==> config.mk <==
export PLATFORM = asap7
export DESIGN_NAME = rx_packet_parser
export DESIGN_NICKNAME = d
export VERILOG_FILES = /design/src/rtl/rx_packet_parser.sv
export SDC_FILE = /design/constraint.sdc
export NUM_CORES = 1
export LEC_CHECK = 0
export BUFFER_PORTS_ARGS = -buffer_cell BUFx4_ASAP7_75t_R
export CAP_MARGIN = 20
export CORE_UTILIZATION = 30
export CORNER = TC
export CTS_CLUSTER_SIZE = 16
export DETAILED_ROUTE_END_ITERATION = 12
export GPL_ROUTABILITY_DRIVEN = 0
export HOLD_SLACK_MARGIN = 6.0
export SLEW_MARGIN = 10
export SYNTH_ARGS = -nofsm -noshare
export SYNTH_HDL_FRONTEND = slang
export SYNTH_SLANG_ARGS = --single-unit
==> constraint.sdc <==
# times in ps, capacitances in fF
create_clock -name clk -period 330 [get_ports clk]
set_input_delay 16.5 -clock clk [delete_from_list [all_inputs] [get_ports clk]]
set_output_delay 16.5 -clock clk [all_outputs]
set_load 5 [all_outputs]
==> src/rtl/rx_packet_parser.sv <==
// Purpose: receive-side parser for 7-word Q-table update packets; validates and latches fields for QTableUpdatev3.
// Latency: final word (w6) accepted at edge N -> f* updated and en high in cycle N+1; rx_error also reported in cycle N+1.
// Backpressure: rx_ready low from ISSUE until done is seen in WAIT_DONE, and during the reset cycle.
//
// Ports:
//   clk, nrst            clock; synchronous active-high reset
//   rx_valid/rx_data/rx_last/rx_ready   receive word stream (transfer on rx_valid & rx_ready)
//   fPacketType..fKnownCH               committed packet fields, stable until the next commit
//   en                                  one-cycle start pulse to the update stage
//   done                                update stage finished (only honoured in WAIT_DONE)
//   rx_error                            one-cycle pulse for a malformed (bad length) packet
//   pkt_accepted/pkt_dropped            saturating statistics, present only with PARSER_STATS_EN
// Optional feature macro: PARSER_STATS_EN
module rx_packet_parser #(
    parameter int                    WORD_WIDTH  = 16,
    parameter logic [WORD_WIDTH-1:0] NODE_ID     = '0,
    parameter logic [7:0]            ACCEPT_MASK = 8'hFE
) (
    input  logic                  clk,
    input  logic                  nrst,
    input  logic                  rx_valid,
    input  logic [WORD_WIDTH-1:0] rx_data,
    input  logic                  rx_last,
    output logic                  rx_ready,
    output logic [2:0]            fPacketType,
    output logic [WORD_WIDTH-1:0] fSourceID,
    output logic [WORD_WIDTH-1:0] fSourceHops,
    output logic [WORD_WIDTH-1:0] fClusterID,
    output logic [WORD_WIDTH-1:0] fEnergyLeft,
    output logic [WORD_WIDTH-1:0] fQValue,
    output logic [WORD_WIDTH-1:0] fKnownCH,
    output logic                  en,
    input  logic                  done,
    output logic                  rx_error
`ifdef PARSER_STATS_EN
    ,
    output logic [15:0]           pkt_accepted,
    output logic [15:0]           pkt_dropped
`endif
);

    typedef enum logic [2:0] {
        S_IDLE,
        S_FIELDS,
        S_FLUSH,
        S_ISSUE,
        S_WAIT_DONE
    } state_e;

    state_e                state_q, state_d;
    logic [2:0]            cnt_q, cnt_d;
    logic                  err_q, err_d;
    logic                  drop_d;
    logic                  commit_d;
    logic                  sh_we;
    logic                  xfer;
    // Shadow words w0..w5; w6 (knownCH) goes straight to its output on commit.
    logic [WORD_WIDTH-1:0] sh_q [6];
    logic [2:0]            f_type_q;
    logic [WORD_WIDTH-1:0] f_src_q, f_hops_q, f_clu_q, f_nrg_q, f_qv_q, f_kch_q;

    assign rx_ready = !nrst && (state_q == S_IDLE || state_q == S_FIELDS || state_q == S_FLUSH);
    assign xfer     = rx_valid && rx_ready;

    always_comb begin
        state_d  = state_q;
        cnt_d    = cnt_q;
        err_d    = 1'b0;
        drop_d   = 1'b0;
        commit_d = 1'b0;
        sh_we    = 1'b0;
        case (state_q)
            S_IDLE: begin
                if (xfer) begin
                    if (rx_last) begin
                        err_d = 1'b1;
                    end else begin
                        sh_we   = 1'b1;
                        cnt_d   = 3'd1;
                        state_d = S_FIELDS;
                    end
                end
            end
            S_FIELDS: begin
                if (xfer) begin
                    if (cnt_q == 3'd6) begin
                        cnt_d = 3'd0;
                        if (!rx_last) begin
                            // Overlong packet: report now, swallow the tail.
                            err_d   = 1'b1;
                            state_d = S_FLUSH;
                        end else if (ACCEPT_MASK[sh_q[0][2:0]] && (sh_q[1] != NODE_ID)) begin
                            commit_d = 1'b1;
                            state_d  = S_ISSUE;
                        end else begin
                            drop_d  = 1'b1;
                            state_d = S_IDLE;
                        end
                    end else if (rx_last) begin
                        err_d   = 1'b1;
                        cnt_d   = 3'd0;
                        state_d = S_IDLE;
                    end else begin
                        sh_we = 1'b1;
                        cnt_d = cnt_q + 3'd1;
                    end
                end
            end
            S_FLUSH: begin
                if (xfer && rx_last) begin
                    state_d = S_IDLE;
                end
            end
            S_ISSUE: begin
                state_d = S_WAIT_DONE;
            end
            S_WAIT_DONE: begin
                if (done) begin
                    state_d = S_IDLE;
                end
            end
            default: begin
                state_d = S_IDLE;
                cnt_d   = 3'd0;
            end
        endcase
    end

    always_ff @(posedge clk) begin
        if (nrst) begin
            state_q  <= S_IDLE;
            cnt_q    <= 3'd0;
            err_q    <= 1'b0;
            f_type_q <= 3'd0;
            f_src_q  <= '0;
            f_hops_q <= '0;
            f_clu_q  <= '0;
            f_nrg_q  <= '0;
            f_qv_q   <= '0;
            f_kch_q  <= '0;
            for (int i = 0; i < 6; i++) begin
                sh_q[i] <= '0;
            end
        end else begin
            state_q <= state_d;
            cnt_q   <= cnt_d;
            err_q   <= err_d;
            for (int i = 0; i < 6; i++) begin
                if (sh_we && (cnt_q == 3'(i))) begin
                    sh_q[i] <= rx_data;
                end
            end
            // Outputs load on the edge entering ISSUE so they are valid alongside en.
            if (commit_d) begin
                f_type_q <= sh_q[0][2:0];
                f_src_q  <= sh_q[1];
                f_hops_q <= sh_q[2];
                f_clu_q  <= sh_q[3];
                f_nrg_q  <= sh_q[4];
                f_qv_q   <= sh_q[5];
                f_kch_q  <= rx_data;
            end
        end
    end

    assign en          = (state_q == S_ISSUE);
    assign rx_error    = err_q;
    assign fPacketType = f_type_q;
    assign fSourceID   = f_src_q;
    assign fSourceHops = f_hops_q;
    assign fClusterID  = f_clu_q;
    assign fEnergyLeft = f_nrg_q;
    assign fQValue     = f_qv_q;
    assign fKnownCH    = f_kch_q;

`ifdef PARSER_STATS_EN
    logic [15:0] acc_q, drp_q;

    always_ff @(posedge clk) begin
        if (nrst) begin
            acc_q <= 16'd0;
            drp_q <= 16'd0;
        end else begin
            if ((state_q == S_ISSUE) && (acc_q != 16'hFFFF)) begin
                acc_q <= acc_q + 16'd1;
            end
            if ((err_d || drop_d) && (drp_q != 16'hFFFF)) begin
                drp_q <= drp_q + 16'd1;
            end
        end
    end

    assign pkt_accepted = acc_q;
    assign pkt_dropped  = drp_q;
`endif

endmodule

==> results of run 1 <==
==> power by group through the flow <==
stage / logic, uW / registers [uW] / clock network [uW]
after floorplan: 41.0 / 708 / 0
after global placement: 59.6 / 709 / 0
after detailed placement: 59.4 / 709 / 0
after CTS: 67.9 / 684 / 626
after global routing: 71.5 / 682 / 646
final: 68.4 / 683 / 621
==> per-layer routing <==
layer / GRT usage (%) / wire length [um] / part of all wire (%) / up-vias
M1: - / - / - / 3276
M2: 16.9 / 1130 / 40 / 4530
M3: 13.4 / 1310 / 46 / 445
M4: 3.35 / 314 / 11 / 97
M5: 1.93 / 92 / 3.2 / 0
M6: 0 / 0 / 0 / 0
M7: 0 / 0 / 0 / -
==> cell families after synthesis <==
family                    share of synthesized area (%)
AOI/OAI and AO/OA                                  34.6
xor gates and xnor gates                          0.139
buffers and inverters                              13.6
DFF                                                47.7
and+or+nand+nor                                    3.93
==> through the flow <==
stage / total power [uW] / area, um^2 / setup slack [ps] / hold slack [ps]
floorplan: 749 / 116 / 27.3 / 24.7
global placement: 768 / 128 / 16.6 / 58.1
detailed placement: 768 / 128 / 15.2 / 58.8
CTS: 1380 / 137 / 13.4 / 6.78
global route: 1400 / 138 / 6.70 / 6.97
finish: 1370 / 138 / 15.3 / 10.4
==> worst max-delay path, cell delays in order (launching register included) <==
cell and delay [ps]:
DFFHQNx1 63, BUFx3 32, AND2x2 24, AND5x2 52
NAND3x1 81, OA21x2 41
==> cells in the final DEF, fill, tap and decap left out, types with 2 or more instances in the layout <==
cell type	netlist	routed
BUFx4	0	123
BUFx6f	14	8
AO32x1	48	48
BUFx10	0	19
OR5x1	3	3
NAND2x1	3	3
OR2x2	2	2
INVx6	0	6
AND2x2	2	2
OR4x1	2	2
INVx1	192	192
BUFx2	68	49
NOR3x1	3	3
NAND2x2	2	2
OAI21x1	33	33
INVx3	1	3
AND5x1	2	2
BUFx24	0	3
AND4x1	2	2
OR3x1	7	7
DFFHQNx1	189	189
OA211x2	103	103
INVx5	0	2
AOI21x1	3	3
BUFx3	3	14
OA21x2	84	84
AND3x1	6	6
AO21x1	105	105
NAND3x1	4	4
==> flip-flops by register name, indices dropped and copies added (netlist names) <==
| register | count |
|---|---|
| fSourceID | 16 |
| rx_error | 1 |
| fKnownCH | 16 |
| fQValue | 16 |
| fSourceHops | 16 |
| fEnergyLeft | 16 |
| state_q | 3 |
| fPacketType | 3 |
| fClusterID | 16 |
| cnt_q | 3 |
| sh_q | 83 |
==> repair_timing <==
action | in CTS | in global routing
hold buffers | 44 | 5
resized for setup | 0 | 4
hold endpoints to repair | 104 | 6
endpoints found under the setup margin | 0 | 23
setup buffers | 0 | 1
==> worst max path at each step <==
| stage | start | endpoint | slack, ps |
|---|---|---|---|
| global route | state_q[2] | sh_q[0][26] | 7 |
| CTS | sh_q[0][17] | fEnergyLeft[13] | 13 |
| global placement | state_q[2] | fSourceHops[9] | 17 |
| floorplan | state_q[1] | fClusterID[0] | 27 |
| finish | state_q[2] | sh_q[0][25] | 15 |
| detailed placement | state_q[2] | fEnergyLeft[13] | 15 |
==> area by class of cell <==
| class | instances | area, um^2 |
|---|---|---|
| clock buffer | 22 | 5.09 |
| clock inverter | 10 | 1.05 |
| fill | 1803 | 242 |
| inverter | 193 | 8.47 |
| multi-input combinational | 419 | 44.7 |
| sequential | 189 | 55.1 |
| tap | 144 | 4.20 |
| timing repair buffer | 196 | 19.0 |
==> metrics.txt, run 1 <==
status finished clean; CTS Buf Count 17; die height 21.6 um; full die area 468 um^2; number of remaining DRC errors 0; Synth cell types 29; Worst-Skew Late Latency 87 ps; Pins Over Slew Limit 0; leading area contributor after synthesis DFFHQNx1; post-synthesis sequential area ratio 47.7%; Slew @ Worst Pin 209 ps; syn_nets 907; most common cell in the netlist INVx1; detailed placement HPWL 1.86 mm; Commonest cells post-synth 192 x INVx1, 189 x DFFHQNx1, 105 x AO21x1; Worst R2R End sh_q[0][25]; # rows 72; Total Routing Usage GR 7.25%; vias in the first global route 7,146; final antenna-violating net count 0; Hold Path End sh_q[2][22]; largest net degree at the start of global routing 88; Synth Flop Type DFFHQNx1; fin crit share 95.4%; r2r startpoint state_q[2]; Root Buffer BUFx4; setup violators final 0; Syn Inst Count 886; clock share of power 45.2%; Die W 21.6 um; Worst R2R Path Depth 5; PwrDens 9970 nW/um^2; layout cell share with drive strength beyond 1 41.3%; initial DRC count 237; top-area cell type share of the netlist area 47.7%; Initial DRT Pass Iterations 4; combinational power share 5.0%; Seq pwr share 49.8%; CTS Sinks 189; RSZ-0062 raised after global routing false; final non-filler cell total 1,173; area grow syn2layout 19.1%; Port Buf Inserts 122; via count 8,348; Pint 1050 uW; CP endpoint kind flip-flop; Synth Register Bits 189; CTS tree built; Hold/Removal Path Class input pin to flip-flop; post-synthesis cell area 116 um^2; remaining global-route overflow 0; critical path data required time 401 ps; final hold violation count 0; Via density 7.12; I/O pins 123; largest cells by area after synthesis DFFHQNx1 48%, OA211x2 10%, AO21x1 8.0%; first-pass GRT wire length 4.14 mm; P_sw 320 uW; Crit Path Max Fanout 19; hold path cells 4; HP Start rx_data[6]; Cell Count Post-Placement 1,090; Ant. Diodes 0; nets 1,037; crit path time final 315 ps; Fmax 3.18 GHz; clk buf depth 2; Sw Share 23.3%; Final Util 36.2%; total wire length 2.84 mm; VDD IR max 3290 uV; Syn. warnings 1; crit start category flip-flop; Final TNS setup 0 ps; Syn Area/Cell 0.130 um^2; Worst EP arrival 386 ps; core area 380 um^2; ys async rst share 0%; Max Cap Viol 0; R2R Setup Slk 15 ps; Pleak 0.155 uW; CP Class flip-flop to flip-flop; Routed WL per cell 2.42 um; skew final 6.26 ps; H-Tree Depth 4; Slew headroom 34.7%; Initial Utilization 30.4%; clock-pin transition on the worst setup and hold timing paths 19 ps
Note: power is estimated with default switching activity, not from simulation.
==> run 2: changes to the inputs <==
==> constraint.sdc (replaced) <==
# times in ps, capacitances in fF
create_clock -name clk -period 270 [get_ports clk]
set_input_delay 13.5 -clock clk [delete_from_list [all_inputs] [get_ports clk]]
set_output_delay 13.5 -clock clk [all_outputs]
set_load 5 [all_outputs]
==> run 2 against run 1 <==
The flow now finishes with violations (negative setup slack). First-iteration DRC count up 20%. Setup slack worse by 43 ps. Flip-flop and latch count unchanged. Sequential share of layout area down 2.6 points. Final area up 6.8%. Critical path type unchanged. Die area unchanged. Combinational power up 37%. Clock-buffer cell count down 1. Wire length up 7.2%. Via count up 4.3%. Highest routed layer unchanged.
==> metrics.txt, run 2 (synthesis gave the netlist of run 1 again) <==
# rows 72 (unchanged); core area 380 um^2 (unchanged); Slew @ Worst Pin 170 ps (-39.3 ps); crit path launch sh_q[0][16]; Largest Register sh_q; CTS Buf Count 17 (unchanged); Worst-Skew Late Latency 88 ps (about the same); min setup slack post-route -27.3 ps (-42.6 ps); layout cell share with drive strength beyond 1 44.9% (+3.6 points); total wire length 3.05 mm (+7.2%); Via density 7.10 (-0.24%); via count 8,704 (+4.3%); crit path buf inv count 3 (+2); nets 1,090 (+5.1%); die height 21.6 um (unchanged); r2r startpoint sh_q[0][16]; Fmax 3.36 GHz (+5.8%); Pins Over Slew Limit 0 (unchanged); PwrDens 11,400 nW/um^2 (+15%); VDD IR max 3690 uV (+12%); status complete, but fails checks; first-pass GRT wire length 4.27 mm (+3.0%); vias in the first global route 7,462 (+4.4%); remaining global-route overflow 0 (unchanged); setup violators final 134 (+134); Pleak 0.176 uW (+14%); fin crit share 110% (+15 points); CP delay by family, top simple AND/OR/NAND/NOR gates; final hold violation count 0 (unchanged); multi-input logic area 45.2 um^2 (+1.1%); FF/Latch Area 55.1 um^2 (about the same); Root Buffer BUFx4; largest net degree at the start of global routing 95 (+8.0%); Slew headroom 47.0% (+12 points); Die W 21.6 um (unchanged); CTS Sinks 189 (unchanged); number of flip-flops under the largest register name 83 (unchanged); crit start category flip-flop; RSZ-0062 raised after global routing true; slowest stage delay, CP 57 ps (-23 ps); number of remaining DRC errors 0 (unchanged); Ant. Diodes 0 (unchanged); initial DRC count 284 (+20%); skew final 6.95 ps (+0.684 ps); CP endpoint kind flip-flop; clk buf depth 2 (unchanged); WHS 11.1 ps (+0.611 ps); failing checks negative setup slack; commonest non-fill, non-tap cell in the layout INVx1; Hold/Removal Path Class input pin to flip-flop; most frequent cells in the layout 190 x INVx1, 188 x DFFHQNx1, 121 x BUFx4; Total Routing Usage GR 7.39% (+0.14 points); WL M3 1.44 mm (+9.7%); CP Class flip-flop to flip-flop; I/O pins 123 (unchanged); full die area 468 um^2 (unchanged); Max Cap Viol 0 (unchanged); CTS tree built; HP Start rx_data[3]; most used cell, CP BUFx12f; M2 wire length 1.26 mm (+12%); critical path data required time 341 ps (-60 ps); CP max stage cell DFFHQNx1; Initial Utilization 30.4% (unchanged); Initial DRT Pass Iterations 4 (unchanged); M4 wire length 278 um (-11%); area grow syn2layout 27.2%; Crit Path Max Fanout 8 (-11); fillers 1,825 (+1.2%); final antenna-violating net count 0 (unchanged); Port Buf Inserts 122 (unchanged); clock-pin transition on the worst setup and hold timing paths 19 ps (about the same); cells along the critical path AND4x1, AND5x1, AOI211x1, BUFx3, NAND2x2, BUFx12f, BUFx12f, OA211x2; Pwr Total 1680 uW (+23%); Routed WL per cell 2.49 um (+2.5%); Worst EP arrival 369 ps (-17 ps); detailed placement HPWL 1.91 mm (+3.0%); crit path time final 297 ps (-17.4 ps); H-Tree Depth 4 (unchanged)
run 2: changes by cell type in the layout (fill, tap and decap cells not counted), moves of 5 or more:
cell and delta:
BUFx2 +8, BUFx6f +16, BUFx3 +16, INVx6 -5, BUFx12f +15
run 2: area by class of cell:
class	count	area share, %
clock inverters	11	1.56
clock buffers	21	3.26
repair buffers	249	18.3
flip-flops and latches	189	37.5
inverters	193	5.78
well taps	144	2.86
multi-input cells	419	30.7
run 2: per-stage QoR:
| stage | TNS (ps) | worst slack, ps | instance area (um^2) | cells | util (%) |
|---|---|---|---|---|---|
| 3_5_place_dp | -2565 | -28.1 | 130 | 1110 | 34.2 |
| 2_1_floorplan | -1743 | -19.0 | 116 | 886 | - |
| 6_report | -2334 | -27.3 | 147 | 1226 | 38.7 |
| 4_1_cts | -2023 | -23.3 | 141 | 1195 | 37.1 |
| 3_3_place_gp | -2044 | -22.6 | 130 | 1110 | 34.2 |
| 5_1_grt | -3447 | -34.2 | 147 | 1226 | 38.7 |
run 2: worst paths after layout:
| check | endpoint | slack [ps] | cells past startpoint |
|---|---|---|---|
| hold / removal | sh_q[2][19] | 11 | 4 |
| setup / recovery | fClusterID[15] | -27 | 8 |
| setup reg to reg | fClusterID[15] | -27 | 8 |
| hold reg to reg | sh_q[2][1] | 66 | 2 |
run 2: report_power, final:
group | total (uW) | internal [uW] | switching (uW)
clock | 755 | 406 | 349
combinational | 94.0 | 37.1 | 56.8
sequential | 833 | 832 | 1.79
run 2: timing repair:
action,4_1_cts,5_1_grt
setup buffers,1,12
hold buffers,52,4
setup endpoints to repair,175,164
gates cloned,0,15
pin swaps,3,38
gates resized for setup,7,62
hold endpoints to repair,104,4
run 2: layer usage:
metal / part of all wire, % / GRT usage (%) / vias up
M1: - / - / 3379
M2: 41 / 18.0 / 4773
M3: 47 / 14.0 / 459
M4: 9.1 / 2.41 / 93
M5: 2.5 / 1.68 / 0
M6: 0 / 0 / 0
M7: 0 / 0 / -
run 2: tightest hold or removal path: stages:
cell and delay (ps):
BUFx2 15, BUFx4 25, BUFx2 30, OA21x2 28
